This run uses the ASAP7 PDK with modified .lib files. The gates' delay, capacitance and power values were changed, so the results differ from those of the original ASAP7. The other PDK files (.lef, .gds, wire RC) are unchanged.

**config.mk**
```make
export PLATFORM = asap7
export DESIGN_NAME = penc_4x2_seq_flat
export DESIGN_NICKNAME = d
export VERILOG_FILES = /design/src/rtl/penc_4x2_seq_if.sv /design/src/rtl/penc_4x2_seq.sv /design/src/flat_wrapper.sv
export SDC_FILE = /design/constraint.sdc
export NUM_CORES = 1
export LEC_CHECK = 0
export ABC_AREA = 1
export CAP_MARGIN = 10
export CORE_AREA = 1 1 5.1 5.3
export CORNER = TC
export DETAILED_ROUTE_END_ITERATION = 10
export DIE_AREA = 0 0 6.1 6.3
export DONT_BUFFER_PORTS = 1
export SYNTH_ARGS = -nofsm -noshare
export SYNTH_HDL_FRONTEND = slang
export SYNTH_SLANG_ARGS = --single-unit
export TC_NLDM_LIB_FILES = /design/modified/asap7sc7p5t_AO_RVT_TT_nldm_211120.lib /design/modified/asap7sc7p5t_INVBUF_RVT_TT_nldm_220122.lib /design/modified/asap7sc7p5t_OA_RVT_TT_nldm_211120.lib /design/modified/asap7sc7p5t_SIMPLE_RVT_TT_nldm_211120.lib /design/modified/asap7sc7p5t_SEQ_RVT_TT_nldm_220123.lib
```
**constraint.sdc**
```tcl
# times in ps, capacitances in fF
create_clock -name clk -period 195 [get_ports clk]
set_input_delay 0 -clock clk [delete_from_list [all_inputs] [get_ports clk]]
set_output_delay 0 -clock clk [all_outputs]
set_load 2 [all_outputs]
```
**src/rtl/penc_4x2_seq_if.sv**
```systemverilog
// penc_4x2_seq_if: request/code bundle for the registered 4-to-2 priority encoder.
// master = request source / code consumer, slave = the encoder itself.
interface penc_4x2_seq_if;
  logic [3:0] d;
  logic       ready;
  logic       E;
  logic       a;
  logic       b;
  logic [3:0] pend;
  logic       ovf;

  modport master (
    output d, ready,
    input  E, a, b, pend, ovf
  );

  modport slave (
    input  d, ready,
    output E, a, b, pend, ovf
  );
endinterface

```
**src/rtl/penc_4x2_seq.sv**
```systemverilog
// penc_4x2_seq: registered 4-to-2 priority encoder with request buffering and a
// valid/ready output handshake. Request pulses on d are collected in a pending
// register and handed out one index at a time as {b,a} qualified by E.
// Build option: define ROUND_ROBIN_EN for round-robin selection instead of
// fixed highest-index-wins priority.
module penc_4x2_seq (
  input logic            clk,
  input logic            rst,
  penc_4x2_seq_if.slave  bus
);

  // state | meaning
  // IDLE  | output slot empty, E=0, code forced to 0
  // HOLD  | code presented with E=1, waiting for ready
  localparam logic [0:0] IDLE = 1'b0;
  localparam logic [0:0] HOLD = 1'b1;

  logic [0:0] state;
  logic [1:0] code;
  logic [3:0] p;
  logic       ovf_q;

  logic       load;
  logic [1:0] sel;
  logic [3:0] load_mask;

`ifdef ROUND_ROBIN_EN
  logic [1:0] ptr;

  // Round-robin search starting just after the last delivered index; the loop
  // runs backwards so the earliest candidate in search order is written last.
  always_comb begin
    sel = ptr;
    for (int i = 4; i >= 1; i--) begin
      if (p[ptr + 2'(i)]) sel = ptr + 2'(i);
    end
  end

  // Pointer remembers the index most recently loaded into the output slot.
  always_ff @(posedge clk or posedge rst) begin
    if (rst)       ptr <= 2'd3;
    else if (load) ptr <= sel;
  end
`else
  // Fixed priority: highest pending index wins.
  always_comb begin
    sel = 2'd0;
    if (p[1]) sel = 2'd1;
    if (p[2]) sel = 2'd2;
    if (p[3]) sel = 2'd3;
  end
`endif

  // A load happens whenever something is pending and the slot is free or being freed.
  always_comb begin
    load      = (|p) && ((state == IDLE) || bus.ready);
    load_mask = load ? (4'b0001 << sel) : 4'b0000;
  end

  // Output slot FSM: holds the code stable until handshake, reloads back-to-back.
  always_ff @(posedge clk or posedge rst) begin
    if (rst) begin
      state <= IDLE;
      code  <= 2'd0;
    end else begin
      case (state)
        IDLE: begin
          if (load) begin
            code  <= sel;
            state <= HOLD;
          end
        end
        HOLD: begin
          if (bus.ready) begin
            if (load) begin
              code <= sel;
            end else begin
              code  <= 2'd0;
              state <= IDLE;
            end
          end
        end
        default: begin
          code  <= 2'd0;
          state <= IDLE;
        end
      endcase
    end
  end

  // Pending register: new requests OR in after the loaded bit is cleared, so a
  // same-edge set of the loaded line survives as a fresh entry.
  always_ff @(posedge clk or posedge rst) begin
    if (rst) p <= 4'b0000;
    else     p <= (p & ~load_mask) | bus.d;
  end

  // Sticky overflow: a request hit a line that was already pending and not leaving.
  always_ff @(posedge clk or posedge rst) begin
    if (rst)                              ovf_q <= 1'b0;
    else if (|(bus.d & p & ~load_mask))   ovf_q <= 1'b1;
  end

  assign bus.E    = (state == HOLD);
  assign bus.a    = code[0];
  assign bus.b    = code[1];
  assign bus.pend = p;
  assign bus.ovf  = ovf_q;

endmodule
```
**src/flat_wrapper.sv**
```systemverilog
// flat-port wrapper written by rule: the top's interface ports become plain ports
module penc_4x2_seq_flat 
  (clk, rst, bus_d, bus_ready, bus_E, bus_a, bus_b, bus_pend, bus_ovf);
  penc_4x2_seq_if bus_i ();
  input logic clk;
  input logic rst;
  input wire logic [$bits(bus_i.d)-1:0] bus_d;
  input wire logic [$bits(bus_i.ready)-1:0] bus_ready;
  output wire logic [$bits(bus_i.E)-1:0] bus_E;
  output wire logic [$bits(bus_i.a)-1:0] bus_a;
  output wire logic [$bits(bus_i.b)-1:0] bus_b;
  output wire logic [$bits(bus_i.pend)-1:0] bus_pend;
  output wire logic [$bits(bus_i.ovf)-1:0] bus_ovf;
  assign bus_i.d = bus_d;
  assign bus_i.ready = bus_ready;
  assign bus_E = bus_i.E;
  assign bus_a = bus_i.a;
  assign bus_b = bus_i.b;
  assign bus_pend = bus_i.pend;
  assign bus_ovf = bus_i.ovf;
  penc_4x2_seq u_core (.clk(clk), .rst(rst), .bus(bus_i));
endmodule
```
**asap7_excerpts/config.mk**
```make
# Some lines of asap7/config.mk
# The design's config.mk overrides what is set with ?=.
export DONT_USE_CELLS          = *x1p*_ASAP7* *xp*_ASAP7*
export DONT_USE_CELLS          += SDF* ICG*
export IO_PLACER_H             ?= M4
export IO_PLACER_V             ?= M5
export MIN_ROUTING_LAYER       ?= M2
export MIN_CLK_ROUTING_LAYER   ?= M4
export MAX_ROUTING_LAYER       ?= M7
```
**asap7_excerpts/tech.lef**
```lef
# Some lines of asap7/lef/asap7_tech_1x_201209.lef
LAYER M1
  TYPE ROUTING ;
  DIRECTION VERTICAL ;
  PITCH 0.036 ;
  WIDTH 0.018 ;
END M1
LAYER M2
  TYPE ROUTING ;
  DIRECTION HORIZONTAL ;
  WIDTH 0.018 ;
  PITCH 0.045 0.036 ;
END M2
LAYER M3
  TYPE ROUTING ;
  DIRECTION VERTICAL ;
  PITCH 0.036 ;
  WIDTH 0.018 ;
END M3
LAYER M4
  TYPE ROUTING ;
  DIRECTION HORIZONTAL ;
  PITCH 0.048 ;
  WIDTH 0.024 ;
END M4
LAYER M5
  TYPE ROUTING ;
  DIRECTION VERTICAL ;
  PITCH 0.048 ;
  WIDTH 0.024 ;
END M5
LAYER M6
  TYPE ROUTING ;
  DIRECTION HORIZONTAL ;
  PITCH 0.064 ;
  WIDTH 0.032 ;
END M6
LAYER M7
  TYPE ROUTING ;
  DIRECTION VERTICAL ;
  PITCH 0.064 ;
  WIDTH 0.032 ;
  TYPE ROUTING ;
  DIRECTION VERTICAL ;
END M7
# Some lines of asap7/lef/asap7sc7p5t_28_R_1x_220121a.lef
SITE asap7sc7p5t
  CLASS CORE ;
  SIZE 0.054 BY 0.270 ;
END asap7sc7p5t
```
**asap7_excerpts/setRC.tcl**
```tcl
# Some lines of asap7/setRC.tcl
# kohm/um and fF/um, for estimates until the routed wires are extracted.
set_layer_rc -layer M2 -resistance 4.62311E-02 -capacitance 1.84542E-01
set_layer_rc -layer M3 -resistance 3.63251E-02 -capacitance 1.53955E-01
set_layer_rc -layer M4 -resistance 2.03083E-02 -capacitance 1.89434E-01
set_layer_rc -layer M5 -resistance 1.93005E-02 -capacitance 1.71593E-01
set_layer_rc -layer M6 -resistance 1.18619E-02 -capacitance 1.76146E-01
set_layer_rc -layer M7 -resistance 1.25311E-02 -capacitance 1.47030E-01
set_wire_rc -signal -resistance 3.23151E-02 -capacitance 1.73323E-01
set_wire_rc -clock -resistance 5.13971E-02 -capacitance 1.44549E-01
```
**asap7_excerpts/modified/cells.lib**
```liberty
/* modified .lib (not the original values) */
/* An excerpt, not the whole library; the values are the modified ones that the flow read. It holds,
   for a selection of cell families, the type with the most total area after synthesis of run 1. It
   also covers part of the worst setup path after layout of run 1. Delay tables are given for some
   arcs of that path, cut to the rows and columns near its slews and loads. The other tables are
   samples, cut to their first index points. Units and nominal conditions, the same in each file,
   are given once. Other cells, attributes and tables are omitted. */
/* /design/modified/asap7sc7p5t_AO_RVT_TT_nldm_211120.lib (modified) */
library (asap7sc7p5t_AO_RVT_TT_nldm_211120) {
  delay_model : table_lookup;
  capacitive_load_unit (1,ff);
  leakage_power_unit : "1pW";
  time_unit : "1ps";
  voltage_unit : "1V";
  input_threshold_pct_fall : 50;
  input_threshold_pct_rise : 50;
  nom_voltage : 0.7;
  output_threshold_pct_fall : 50;
  output_threshold_pct_rise : 50;
  slew_lower_threshold_pct_fall : 10;
  slew_lower_threshold_pct_rise : 10;
  slew_upper_threshold_pct_fall : 90;
  slew_upper_threshold_pct_rise : 90;
  lu_table_template (delay_template_7x7_x1) {
    variable_1 : input_net_transition;
    variable_2 : total_output_net_capacitance;
  }
  power_lut_template (power_template_7x7_x1) {
    variable_1 : input_transition_time;
    variable_2 : total_output_net_capacitance;
  }
  cell (AO21x1_ASAP7_75t_R) {
    area : 0.08748;
    leakage_power () {
      value : 88.5731;
    }
    pin (Y) {
      direction : output;
      function : "(A1 * A2) + (B)";
      timing () {
        related_pin : "A1";
        timing_sense : positive_unate;
        timing_type : combinational;
        cell_rise (delay_template_7x7_x1) {
          index_1 ("10, 20, 40, 80");
          index_2 ("0.72, 1.44, 2.88");
          values ( \
            "20.8182, 24.6478, 31.6036", \
            "23.2008, 27.0345, 34.0045", \
            "26.9209, 30.8202, 37.9091", \
            "32.0973, 36.1134, 43.3125" \
          );
        }
      }
      internal_power () {
        related_pin : "B";
        when : "(!A1 * !A2)";
        rise_power (power_template_7x7_x1) {
          index_1 ("5, 10");
          index_2 ("0.72, 1.44");
          values ( \
            "0.0909648, 0.0946134", \
            "0.0872208, 0.0906633" \
          );
        }
      }
    }
    pin (A1) {
      direction : input;
      capacitance : 0.372537;
    }
    pin (A2) {
      direction : input;
      capacitance : 0.381913;
    }
    pin (B) {
      direction : input;
      capacitance : 0.382394;
    }
  }
}
/* /design/modified/asap7sc7p5t_INVBUF_RVT_TT_nldm_220122.lib (modified) */
library (asap7sc7p5t_INVBUF_RVT_TT_nldm_211120) {
  lu_table_template (delay_template_7x7_x1) {
    variable_1 : input_net_transition;
    variable_2 : total_output_net_capacitance;
  }
  cell (BUFx2_ASAP7_75t_R) {
    area : 0.0729;
    pin (Y) {
      direction : output;
      function : "A";
      timing () {
        related_pin : "A";
        timing_sense : positive_unate;
        timing_type : combinational;
        cell_rise (delay_template_7x7_x1) {
          index_1 ("5, 10, 20");
          index_2 ("1.44, 2.88");
          values ( \
            "12.5115, 14.9611", \
            "13.8249, 16.223", \
            "16.2116, 18.6259" \
          );
        }
      }
    }
    pin (A) {
      direction : input;
      capacitance : 0.480851;
    }
  }
  cell (BUFx3_ASAP7_75t_R) {
    area : 0.08748;
    leakage_power () {
      value : 227.146;
    }
    pin (Y) {
      direction : output;
      function : "A";
    }
    pin (A) {
      direction : input;
      capacitance : 0.566631;
    }
  }
  cell (INVx1_ASAP7_75t_R) {
    area : 0.04374;
    leakage_power () {
      value : 40.927;
    }
    pin (Y) {
      direction : output;
      function : "!A";
      timing () {
        related_pin : "A";
        timing_sense : negative_unate;
        timing_type : combinational;
        cell_rise (delay_template_7x7_x1) {
          index_1 ("5, 10");
          index_2 ("0.72, 1.44, 2.88");
          values ( \
            "7.59787, 10.8254, 17.1331", \
            "9.5693, 12.7775, 19.0442" \
          );
        }
      }
    }
    pin (A) {
      direction : input;
      capacitance : 0.502142;
    }
  }
}
/* /design/modified/asap7sc7p5t_OA_RVT_TT_nldm_211120.lib (modified) */
library (asap7sc7p5t_OA_RVT_TT_nldm_211120) {
  lu_table_template (delay_template_7x7_x1) {
    variable_1 : input_net_transition;
    variable_2 : total_output_net_capacitance;
  }
  cell (OAI21x1_ASAP7_75t_R) {
    area : 0.11664;
    leakage_power () {
      value : 117.671;
    }
    pin (Y) {
      direction : output;
      function : "(!A1 * !A2) + (!B)";
      timing () {
        related_pin : "A1";
        timing_sense : negative_unate;
        timing_type : combinational;
        cell_rise (delay_template_7x7_x1) {
          index_1 ("5, 10, 20");
          index_2 ("0.72, 1.44");
          values ( \
            "10.4349, 13.3132", \
            "11.9671, 14.8743", \
            "15.1452, 18.2032" \
          );
        }
      }
    }
    pin (A1) {
      direction : input;
      capacitance : 0.77868;
    }
    pin (A2) {
      direction : input;
      capacitance : 0.666748;
    }
    pin (B) {
      direction : input;
      capacitance : 0.875483;
    }
  }
}
/* /design/modified/asap7sc7p5t_SIMPLE_RVT_TT_nldm_211120.lib (modified) */
library (asap7sc7p5t_SIMPLE_RVT_TT_nldm_211120) {
  lu_table_template (delay_template_7x7_x1) {
    variable_1 : input_net_transition;
    variable_2 : total_output_net_capacitance;
  }
  power_lut_template (power_template_7x7_x1) {
    variable_1 : input_transition_time;
    variable_2 : total_output_net_capacitance;
  }
  cell (AND2x4_ASAP7_75t_R) {
    area : 0.1458;
    leakage_power () {
      value : 203.71;
    }
    pin (Y) {
      direction : output;
      function : "(A * B)";
      timing () {
        related_pin : "B";
        timing_sense : positive_unate;
        timing_type : combinational;
        cell_fall (delay_template_7x7_x1) {
          index_1 ("40, 80, 160");
          index_2 ("2.88, 5.76");
          values ( \
            "27.5178, 30.3903", \
            "35.6133, 38.7449", \
            "47.0126, 50.4036" \
          );
        }
      }
    }
    pin (A) {
      direction : input;
      capacitance : 0.7978;
    }
    pin (B) {
      direction : input;
      capacitance : 0.769405;
    }
  }
  cell (NAND3x1_ASAP7_75t_R) {
    area : 0.16038;
    leakage_power () {
      value : 90.0792;
    }
    pin (Y) {
      direction : output;
      function : "(!A) + (!B) + (!C)";
      timing () {
        related_pin : "B";
        timing_sense : negative_unate;
        timing_type : combinational;
        cell_rise (delay_template_7x7_x1) {
          index_1 ("10, 20");
          index_2 ("1.44, 2.88, 5.76");
          values ( \
            "15.6333, 21.0538, 31.6886", \
            "18.9492, 24.3387, 34.9574" \
          );
        }
      }
      internal_power () {
        related_pin : "C";
        rise_power (power_template_7x7_x1) {
          index_1 ("5, 10");
          index_2 ("0.72, 1.44");
          values ( \
            "0.273646, 0.27362", \
            "0.26847, 0.269761" \
          );
        }
      }
    }
    pin (A) {
      direction : input;
      capacitance : 1.02193;
    }
    pin (B) {
      direction : input;
      capacitance : 0.995661;
    }
    pin (C) {
      direction : input;
      capacitance : 0.95432;
    }
  }
  cell (NOR2x1_ASAP7_75t_R) {
    area : 0.08748;
    leakage_power () {
      value : 50.0583;
    }
    pin (Y) {
      direction : output;
      function : "(!A * !B)";
      timing () {
        related_pin : "A";
        timing_sense : negative_unate;
        timing_type : combinational;
        cell_rise (delay_template_7x7_x1) {
          index_1 ("5, 10, 20");
          index_2 ("0.72, 1.44");
          values ( \
            "11.3953, 14.84", \
            "13.2414, 16.7134", \
            "16.1725, 20.0359" \
          );
        }
      }
    }
    pin (A) {
      direction : input;
      capacitance : 0.961306;
    }
    pin (B) {
      direction : input;
      capacitance : 0.976493;
    }
  }
  cell (TIEHIx1_ASAP7_75t_R) {
    area : 0.04374;
    leakage_power () {
      value : 0.780381;
    }
    pin (H) {
      direction : output;
      function : "1";
    }
  }
}
/* /design/modified/asap7sc7p5t_SEQ_RVT_TT_nldm_220123.lib (modified) */
library (asap7sc7p5t_SEQ_RVT_TT_nldm_220123) {
  lu_table_template (delay_template_7x7) {
    variable_1 : input_net_transition;
    variable_2 : total_output_net_capacitance;
  }
  power_lut_template (passive_power_template_7x1) {
    variable_1 : input_transition_time;
  }
  cell (DFFASRHQNx1_ASAP7_75t_R) {
    area : 0.37908;
    leakage_power () {
      value : 239.501;
    }
    pin (QN) {
      direction : output;
      function : "IQN";
      timing () {
        related_pin : "CLK";
        timing_sense : non_unate;
        timing_type : rising_edge;
        cell_fall (delay_template_7x7) {
          index_1 ("5, 10, 20");
          index_2 ("2.88, 5.76");
          values ( \
            "77.9707, 93.5485", \
            "79.9767, 95.5544", \
            "83.8752, 99.4557" \
          );
        }
      }
    }
    pin (CLK) {
      direction : input;
      capacitance : 0.435125;
      internal_power () {
        when : "(!D * !RESETN * !SETN * !QN)";
        rise_power (passive_power_template_7x1) {
          index_1 ("5, 10");
          values ( \
            "0.213611, 0.211286" \
          );
        }
      }
    }
    pin (D) {
      direction : input;
      capacitance : 0.527978;
    }
    pin (RESETN) {
      direction : input;
      capacitance : 0.695403;
    }
    pin (SETN) {
      direction : input;
      capacitance : 1.01468;
    }
    ff (IQN,IQNN) {
      clear : "!SETN";
      clocked_on : "CLK";
      next_state : "!D";
      preset : "!RESETN";
    }
  }
}
```
(results with the modified .lib)
# The excerpt's cells in the synthesized netlist of run 1
# synth_cell_usage
lib_cell	count	total_area_um2
DFFASRHQNx1	8	3.033
NAND3x1	6	0.962
AO21x1	6	0.525
OAI21x1	3	0.350
INVx1	6	0.262
BUFx3	2	0.175
NOR2x1	2	0.175
AND2x4	1	0.146
BUFx2	2	0.146
TIEHIx1	1	0.044
types not in the excerpt (8)	14	1.254
all cells	51	7.071

# Worst setup path after layout of run 1, arc by arc
# With extracted wires. A load is pins plus wire; the timer also models wire resistance, so a delay can differ from the table's value at that load.
# layout_path_start
path_kind	register -> register
launch_clk_at_ps	26.3
# layout_path_arcs
lib_cell	pins	edges	wire_delay_in_ps	in_slew_ps	fanout	load_fF	arc_delay_ps	t_out_ps
DFFASRHQNx1	CLK->QN	rise->fall	0.0	11.3	4	3.54	83.8	110.1
AND2x4	B->Y	fall->fall	0.5	50.5	4	3.27	30.0	140.5
NAND3x1	B->Y	fall->rise	0.3	10.8	2	1.65	16.7	157.4
AO21x1	A1->Y	rise->rise	0.1	24.4	1	0.65	23.6	181.2
BUFx2	A->Y	rise->rise	0.1	12.9	1	0.68	13.2	194.5
# layout_capture
t_arrival_ps	194.5
t_required_ps	201.4
path_slack_ps	6.9

(results with the modified .lib)
==> results.cfg, run 1 <==
[clocking]
cts_max_path_buffers = 2
htreeDepth = 1
clk_latency_ps = 26
path_clk_slew_ps = 11
cts_hold_buf = 16
cts_resized = 0
cts-root-buf = BUFx2
cts_tree = done
postCtsSetupBuffers = 0
cts_buffers = 3
clock_sinks = 8

[setup_path]
rrSetupSlack_ps = 7
cp-start-kind = register
endpoint_kind = register
required_ps = 201
r2r-start = u_core.bus.pend[2]$_DFF_PP0_
worst_r2r_path_depth = 4
path_class = register to register
cp_max_fo = 4
timing.rr.end = u_core.bus.pend[0]$_DFF_PP0_
cp.arrival_ps = 195

[power_and_ir_drop]
powerDensity_nw_per_um2 = 8850
cellLeakagePower_uw = 0.00622
power_uw = 86.3
peakVddDrop_mv = 2.34

[grt]
track_usage = 0.0441
grt_pass1_vias = 486
grt_pass1_wl_um = 196
grt_overflow_total = 0
grt_max_degree = 9

[floorplan]
die_h_um = 6.30
dieWidth_um = 6.10
dieArea_sq_um = 38.4
io_pins = 15
coreArea_sq_um = 16.4
start_util = 0.431
placementRows = 15

[logic_synthesis]
async_flop_share = 1.00
synth.avg_cell_area_sq_um = 0.139
yosysTopAreaCell = DFFASRHQNx1
ys_top_cells_by_area = DFFASRHQNx1 (43%), NAND3x1 (14%), AO21x1 (7.4%)
synth_common_cells = DFFASRHQNx1 (8), AO21x1 (6), INVx1 (6), NAND3x1 (6), NAND2x1 (5)
synth-simple-area-share = 0.276
netlist_area_sq_um = 7.07
synth-seq-cells = 8
synth_comb_area_leader = simple AND/OR/NAND/NOR gates
synthFlopType = DFFASRHQNx1
synthAdderAreaFrac = 0
syn_inst = 51
synth.most_common_cell = DFFASRHQNx1
synth_compound_area_frac = 0.155
synth_xor_xnor_area_share = 0
synth_warnings = 1
synth_top_area_frac = 0.429
yosysSeqAreaShare = 0.429
synth.distinct_cells = 18

[cells_and_area]
diodes = 0
multi_input_area_sq_um = 3.05
post-route-util = 0.595
final_nets = 87
seqCellArea_sq_um = 3.03
syn_to_final_growth_pct = 37.9
nFillCells = 94
final_layout_size_suffix_gt1_frac = 0.423
fin_cells = 108

[timing]
clock.fmax_ghz = 5.32
fin_skew_ps = 1.57
setup_tns_ps = 0
whs_ps = 1.76
rsz0062_at_grt = false
min_period_ps = 188
setup_viol = 0
hold_viol = 0
maxSlewHeadroom = 0.835
worst_slew_pin_slew_ps = 52.9
slew_violations = 0
fin_crit_sh = 0.965

[drt]
ant_nets = 0
vias_per_cell = 4.50
num_vias = 486
wire_per_inst_um = 1.06
drc = 0
wl_um = 114
drt_iter0_drc = 2
dr.pass1.iters = 2

[place]
numPortBuffers = 0
place.gp.congestion = 0.471
place_hpwl_um = 88.6
place_inst = 89

[worst_hold_path]
hold_class = input pin to register
whs_endpoint = u_core.bus.pend[2]$_DFF_PP0_
min_from = bus_d[2]
whs_path_depth = 3

[run]
drv_cap = 0

[outcome]
outcome = completed
==> cell usage in the layout (no fill, tap or decap), drive strengths merged <==
| cell | Yosys | final |
|---|---|---|
| OA21 | 1 | 1 |
| TIEHI | 1 | 8 |
| NAND3 | 6 | 6 |
| AOI21 | 1 | 1 |
| NOR2 | 2 | 2 |
| BUF | 4 | 24 |
| NAND2 | 6 | 6 |
| OAI21 | 3 | 3 |
| INV | 11 | 11 |
| DFFASRHQN | 8 | 8 |
| AND2 | 2 | 2 |
| AO21 | 6 | 6 |
==> worst max-delay path, stage by stage (launching register included) <==
cell         delay [ps]
DFFASRHQNx1          84
AND2x4               30
NAND3x1              17
AO21x1               24
BUFx2                13
==> kinds of logic (layout without fill, tap and decap cells) <==
| logic type | count (synthesis) | in the layout |
|---|---|---|
| compound gates | 11 | 11 |
| buf+inv | 15 | 35 |
| flops | 8 | 8 |
| other cells | 1 | 8 |
| simple gates | 16 | 16 |
==> sequential cells by signal, summed over array words and instances (netlist names) <==
register,cells
u_core.code,2
u_core.bus.pend,4
u_core.bus.E,1
u_core.bus.ovf,1
==> layout make-up <==
cell class,instances,share of cell area
inverter,11,0.0643
tie,8,0.0359
timing repair buffer,21,0.164
tap,30,0.0897
multi-input combinational,27,0.312
sequential,8,0.311
clock buffer,3,0.0224
==> stage by stage <==
stage          worst slack, ps  area [sq um]
6_report                  6.90          9.75
5_1_grt                   2.42          9.75
4_1_cts                   7.40          9.75
3_3_place_gp              5.73          8.37
3_5_place_dp              3.96          8.37
2_1_floorplan             3.80          7.38
==> worst max path at each step <==
stage                                 start                           end  slack, ps
5_1_grt        u_core.bus.pend[2]$_DFF_PP0_  u_core.bus.pend[0]$_DFF_PP0_          2
2_1_floorplan  u_core.bus.pend[3]$_DFF_PP0_    u_core.bus.ovf$_DFFE_PP0P_          4
6_report       u_core.bus.pend[2]$_DFF_PP0_  u_core.bus.pend[0]$_DFF_PP0_          7
3_3_place_gp   u_core.bus.pend[2]$_DFF_PP0_    u_core.code[1]$_DFFE_PP0P_          6
3_5_place_dp   u_core.bus.pend[2]$_DFF_PP0_    u_core.code[1]$_DFFE_PP0P_          4
4_1_cts        u_core.bus.pend[2]$_DFF_PP0_  u_core.bus.pend[0]$_DFF_PP0_          7
==> metal layers <==
metal / vias to the layer above / wire (um) / global-route usage
M1: 200 / - / -
M2: 249 / 39 / 0.0746
M3: 26 / 51 / 0.0781
M4: 11 / 15 / 0.0378
M5: 0 / 8 / 0.0305
M6: 0 / 0 / 0
M7: - / 0 / 0
==> report_power, final <==
part	internal [uW]	total (uW)	switching (uW)	leakage [uW]
combinational	8.47	19.6	11.2	0.00467
clock	14.5	29.8	15.2	0.000227
sequential	35.5	36.9	1.42	0.00132
total	58.5	86.3	27.8	0.00622
Note: power is estimated with default switching activity, not from simulation.
==> inputs of run 2 (changes only) <==
--- a/config.mk
+++ b/config.mk
@@ -9,9 +9,11 @@
 export CAP_MARGIN = 10
 export CORE_AREA = 1 1 5.1 5.3
 export CORNER = TC
+export CTS_CLUSTER_SIZE = 28
 export DETAILED_ROUTE_END_ITERATION = 10
 export DIE_AREA = 0 0 6.1 6.3
 export DONT_BUFFER_PORTS = 1
+export SETUP_SLACK_MARGIN = 30.0
 export SYNTH_ARGS = -nofsm -noshare
 export SYNTH_HDL_FRONTEND = slang
 export SYNTH_SLANG_ARGS = --single-unit
(results with the modified .lib)
==> run 2 against run 1 <==
Via count up 6.4%. Maximum frequency rose by 7.5%. Global-route usage down 0.17 points. Design area is 4.5% higher. Routed wire length grew 0.88%. Hold slack barely moved. Critical path depth rose by 1. Non-clock buffer count up 4. Power is 3.0% higher. Largest power group unchanged.
==> results.cfg, run 2 (synthesis results as in run 1) <==
[cells_and_area]
fin_cells = 112
largest_reg_flops = 4
seqCellArea_sq_um = 3.03
final_nets = 91
nFillCells = 87
syn_to_final_growth_pct = 44.1
diodes = 0
final_common_cell = BUFx2
final_layout_size_suffix_gt1_frac = 0.463
multi_input_area_sq_um = 3.11
layout_common_cells = BUFx2 (17), BUFx3 (11), DFFASRHQNx1 (8), TIEHIx1 (8)

[timing]
maxSlewHeadroom = 0.869
setup_viol = 0
hold_viol = 0
setup_tns_ps = 0
clock.fmax_ghz = 5.71
rsz0062_at_grt = true
slew_violations = 0
min_period_ps = 175
whs_ps = 1.78
worst_slew_pin_slew_ps = 41.8
fin_crit_sh = 0.898
fin_skew_ps = 1.50

[place]
place_hpwl_um = 86.9
place.gp.congestion = 0.493
numPortBuffers = 0
place_inst = 89

[floorplan]
coreArea_sq_um = 16.4
dieArea_sq_um = 38.4
dieWidth_um = 6.10
die_h_um = 6.30
placementRows = 15
io_pins = 15
start_util = 0.431

[setup_path]
crit_end = u_core.bus.ovf$_DFFE_PP0P_
cpMaxStageDelayCell = DFFASRHQNx1
cp-startpoint = u_core.bus.E$_DFF_PP0_
crit_chain = INVx5 > NAND2x2 > AOI21x1 > NOR2x1 > NAND3x1
timing.rr.end = u_core.bus.ovf$_DFFE_PP0P_
cp_max_fo = 6
endpoint_kind = register
path_class = register to register
rrSetupSlack_ps = 20
r2r-start = u_core.bus.E$_DFF_PP0_
cp-start-kind = register
worst_r2r_path_depth = 5
path_buf_inv = 1
slowest_delay_ps = 77
cp.arrival_ps = 180
crit_cells = 5
required_ps = 200
path_delay_family = flip-flops

[clocking]
clock_sinks = 8
htreeDepth = 1
cts_max_path_buffers = 2
cts_buffers = 3
cts-root-buf = BUFx2
cts_tree = done
cts_resized = 0
clk_latency_ps = 26
path_clk_slew_ps = 11

[power_and_ir_drop]
pwr-share-comb = 0.247
power.sequential.fraction = 0.410
clock_power_share = 0.343
cellLeakagePower_uw = 0.00690
peakVddDrop_mv = 2.40
p_switching_uw = 28.9
p_int_uw = 59.9
powerDensity_nw_per_um2 = 8720
p_sw_frac = 0.325

[grt]
track_usage = 0.0424
grt_max_degree = 9
grt_pass1_wl_um = 199
grt_pass1_vias = 532
grt_overflow_total = 0

[worst_hold_path]
whs_path_depth = 3
hold_class = input pin to register

[drt]
ant_nets = 0
num_vias = 517
wl_um = 115
wire_per_inst_um = 1.03
drt_iter0_drc = 4
drc = 0
dr.pass1.iters = 2
vias_per_cell = 4.62

[outcome]
outcome = completed

[run]
drv_cap = 0
-- run 2: cell type report --
cell class	instances	share of cell area
inverters	11	0.0615
clock buffers	3	0.0215
well taps	30	0.0858
tie cells	8	0.0343
repair buffers	25	0.195
flip-flops and latches	8	0.298
multi-input cells	27	0.305
-- run 2: metal layers --
metal / GRT usage / routed length [um] / vias up
M7: 0 / 0 / -
M6: 0 / 0 / 0
M5: 0.0316 / 6 / 0
M4: 0.0252 / 11 / 10
M3: 0.0765 / 54 / 20
M2: 0.0777 / 43 / 279
M1: - / - / 208
-- run 2: how the worst min path moves through the flow --
stage | start | endpoint
after floorplan | rst | u_core.bus.E$_DFF_PP0_
after global routing | bus_d[0] | u_core.bus.pend[0]$_DFF_PP0_
after global placement | rst | u_core.bus.E$_DFF_PP0_
final | bus_ready | u_core.bus.E$_DFF_PP0_
after CTS | bus_d[1] | u_core.bus.pend[1]$_DFF_PP0_
after detailed placement | rst | u_core.bus.E$_DFF_PP0_
-- run 2: power groups by stage --
stage	clock network (uW)	registers, uW	logic (uW)
6_report	30.5	36.4	22.0
5_1_grt	31.8	36.5	23.2
4_1_cts	30.5	36.4	21.6
3_5_place_dp	0	37.5	14.9
3_3_place_gp	0	37.5	14.8
2_1_floorplan	0	37.8	12.0
-- run 2: repair_timing --
| action | 4_1_cts | 5_1_grt |
|---|---|---|
| hold buffers | 14 | 0 |
| endpoints found under the setup margin | 6 | 6 |
| endpoints found under the hold margin | 15 | 0 |
| pin swaps | 5 | 2 |
| setup buffers | 5 | 1 |
-- run 2: metrics by stage --
step	utilization	worst slack, ps	instance area (sq um)	power (uW)
final	0.621	19.9	10.2	88.9
after global routing	0.621	12.5	10.2	91.6
after detailed placement	0.514	8.04	8.43	52.4
after CTS	0.616	18.2	10.1	88.5
after floorplan	-	6.43	7.46	49.9
after global placement	0.514	8.23	8.43	52.3
-- run 2: worst reg2reg max path, stage delays in order (launching register included) --
cell and delay [ps]:
DFFASRHQNx1 77, INVx5 17, NAND2x2 15, AOI21x1 17
NOR2x1 16, NAND3x1 13
==> inputs of run 3 (changes only) <==
--- a/config.mk
+++ b/config.mk
@@ -5,7 +5,7 @@
 export SDC_FILE = /design/constraint.sdc
 export NUM_CORES = 1
 export LEC_CHECK = 0
-export ABC_AREA = 1
+export ABC_AREA = 0
 export CAP_MARGIN = 10
 export CORE_AREA = 1 1 5.1 5.3
 export CORNER = TC
(results with the modified .lib)
==> run 3 against run 2 <==
Design area is 8.9% lower. Synthesized cell count is 9.8% lower. Critical path depth down 2. Via count is 1.9% lower. Final cell count fell by 6.3%. Global-route usage grew 0.27 points. First-iteration DRC count rose by 50%. Power fell by 3.8%. Clock-buffer cell count did not move. Clock skew fell by 0.39 ps. Sequential power grew 1%. Die area is the same. Critical path type unchanged.
==> results.cfg, run 3 <==
[outcome]
outcome = completed

[drt]
wl_um = 124
ant_nets = 0
routed-wl-m3_um = 58
vias_per_cell = 4.83
dr.pass1.iters = 2
drt_iter0_drc = 6
wl_m4_um = 13
routed.top_layer = M5
num_vias = 507
m2_length_um = 45
drc = 0
wire_per_inst_um = 1.18

[clocking]
clock_sinks = 8
htreeDepth = 1
clk_latency_ps = 26
cts-root-buf = BUFx2
cts_tree = done
cts_max_path_buffers = 2
path_clk_slew_ps = 11
cts_buffers = 3

[timing]
min_period_ps = 189
setup_viol = 0
rsz0062_at_grt = true
fin_crit_sh = 0.970
slew_violations = 0
clock.fmax_ghz = 5.28
maxSlewHeadroom = 0.881
fin_skew_ps = 1.11
worst_slew_pin_slew_ps = 38.0
hold_viol = 0
setup_slack_ps = 5.78

[setup_path]
cp_max_fo = 5
timing.rr.end = u_core.bus.ovf$_DFFE_PP0P_
cp.arrival_ps = 195
cp-startpoint = u_core.bus.pend[2]$_DFF_PP0_
path_class = register to register
endpoint_kind = register
rrSetupSlack_ps = 6
crit_end = u_core.bus.ovf$_DFFE_PP0P_
r2r-start = u_core.bus.pend[2]$_DFF_PP0_
worst_r2r_path_depth = 3
required_ps = 201
cp-start-kind = register

[grt]
grt_overflow_total = 0
grt_pass1_wl_um = 209
grt_max_degree = 9
grt_pass1_vias = 520
track_usage = 0.0451

[logic_synthesis]
synthFlopType = DFFASRHQNx1
yosysTopAreaCell = DFFASRHQNx1
synth_warnings = 1
yosysSeqAreaShare = 0.473
synth_top_area_frac = 0.473
synth.distinct_cells = 19
ys_top_cells_by_area = DFFASRHQNx1 (47%), INVx1 (8.2%), AO21x1 (5.5%)
syn_inst = 46
synth.avg_cell_area_sq_um = 0.139
netlist_area_sq_um = 6.42
synth-seq-cells = 8
synth_common_cells = INVx1 (12), DFFASRHQNx1 (8), AO21x1 (4)
async_flop_share = 1.00
synth.most_common_cell = INVx1

[place]
numPortBuffers = 0
place.gp.congestion = 0.503
place_hpwl_um = 94
place_inst = 85
place_ws_ps = 0.149

[cells_and_area]
syn_to_final_growth_pct = 44.8
diodes = 0
nFillCells = 90
post-route-util = 0.566
final_layout_size_suffix_gt1_frac = 0.427
largest_reg_flops = 4
final_common_cell = BUFx2
final_nets = 84
fin_cells = 105
layout_common_cells = BUFx2 (18), INVx1 (12), BUFx3 (9)

[floorplan]
placementRows = 15
dieArea_sq_um = 38.4
io_pins = 15
dieWidth_um = 6.10
coreArea_sq_um = 16.4
start_util = 0.391
die_h_um = 6.30

[run]
drv_cap = 0

[power_and_ir_drop]
powerDensity_nw_per_um2 = 9210
cellLeakagePower_uw = 0.00596
peakVddDrop_mv = 1.85

[worst_hold_path]
whs_path_depth = 3
hold_class = input pin to register
## run 3: changes by cell type after synthesis, moves of 2 or more
cell | previous run | this run
INVx2 | 3 | 0
AO21x1 | 6 | 4
BUFx6f | 0 | 2
NAND2x1 | 5 | 1
AND3x1 | 0 | 2
NAND3x1 | 6 | 0
INVx1 | 6 | 12
## run 3: cell families after synthesis
logic type	Yosys count	share of synthesized area
simple gates	8	0.127
compound gates	12	0.230
buf+inv	17	0.164
other cells	1	0.00682
flops	8	0.473
## run 3: area by class of cell
cell class	count	area, sq um	area share
sequential	8	3.03	0.327
tap	30	0.875	0.0942
clock buffer	3	0.219	0.0235
tie	8	0.350	0.0377
multi-input combinational	20	2.41	0.259
inverter	12	0.525	0.0565
timing repair buffer	24	1.88	0.203
## run 3: critical path: stages (launching register included)
cell	delay, ps
DFFASRHQNx1	74
OA211x2	53
AOI211x1	19
OR4x1	21
## run 3: worst min-delay path by stage
stage | from | endpoint
after floorplan | rst | u_core.bus.E$_DFF_PP0_
after global placement | rst | u_core.bus.ovf$_DFFE_PP0P_
after detailed placement | rst | u_core.bus.ovf$_DFFE_PP0P_
after CTS | bus_d[3] | u_core.bus.pend[3]$_DFF_PP0_
after global routing | bus_d[3] | u_core.bus.pend[3]$_DFF_PP0_
final | bus_d[3] | u_core.bus.pend[3]$_DFF_PP0_
## run 3: report_power, final
part           internal, uW  leakage, uW  switching (uW)  total [uW]
Combinational          8.83      0.00441            9.51        18.3
Sequential             35.4      0.00132            1.36        36.8
Clock                  14.6     0.000227            15.8        30.4
## run 3: through the flow
| step | setup TNS (ps) | hold WS [ps] | power, uW | instance area (sq um) |
|---|---|---|---|---|
| 6_report | 0 | 0.929 | 85.5 | 9.29 |
| 5_1_grt | 0 | 0.802 | 88.5 | 9.29 |
| 4_1_cts | 0 | 0.179 | 84.9 | 9.14 |
| 3_5_place_dp | 0 | -2.41 | 50.1 | 7.68 |
| 3_3_place_gp | 0 | -2.83 | 50.0 | 7.68 |
| 2_1_floorplan | -12.7 | -7.96 | 48.0 | 6.74 |
## run 3: routing by layer
layer,vias up,GRT usage
M1,194,-
M2,276,0.0860
M3,26,0.0838
M4,11,0.0252
M5,0,0.0283
M6,0,0
M7,-,0
## run 3: timing repair
action / in CTS / in global routing
pin swaps: 5 / 1
endpoints found under the setup margin: 6 / 7
gates resized for setup: 1 / 1
setup buffers: 1 / 1
hold buffers: 15 / 0
endpoints found under the hold margin: 13 / 0
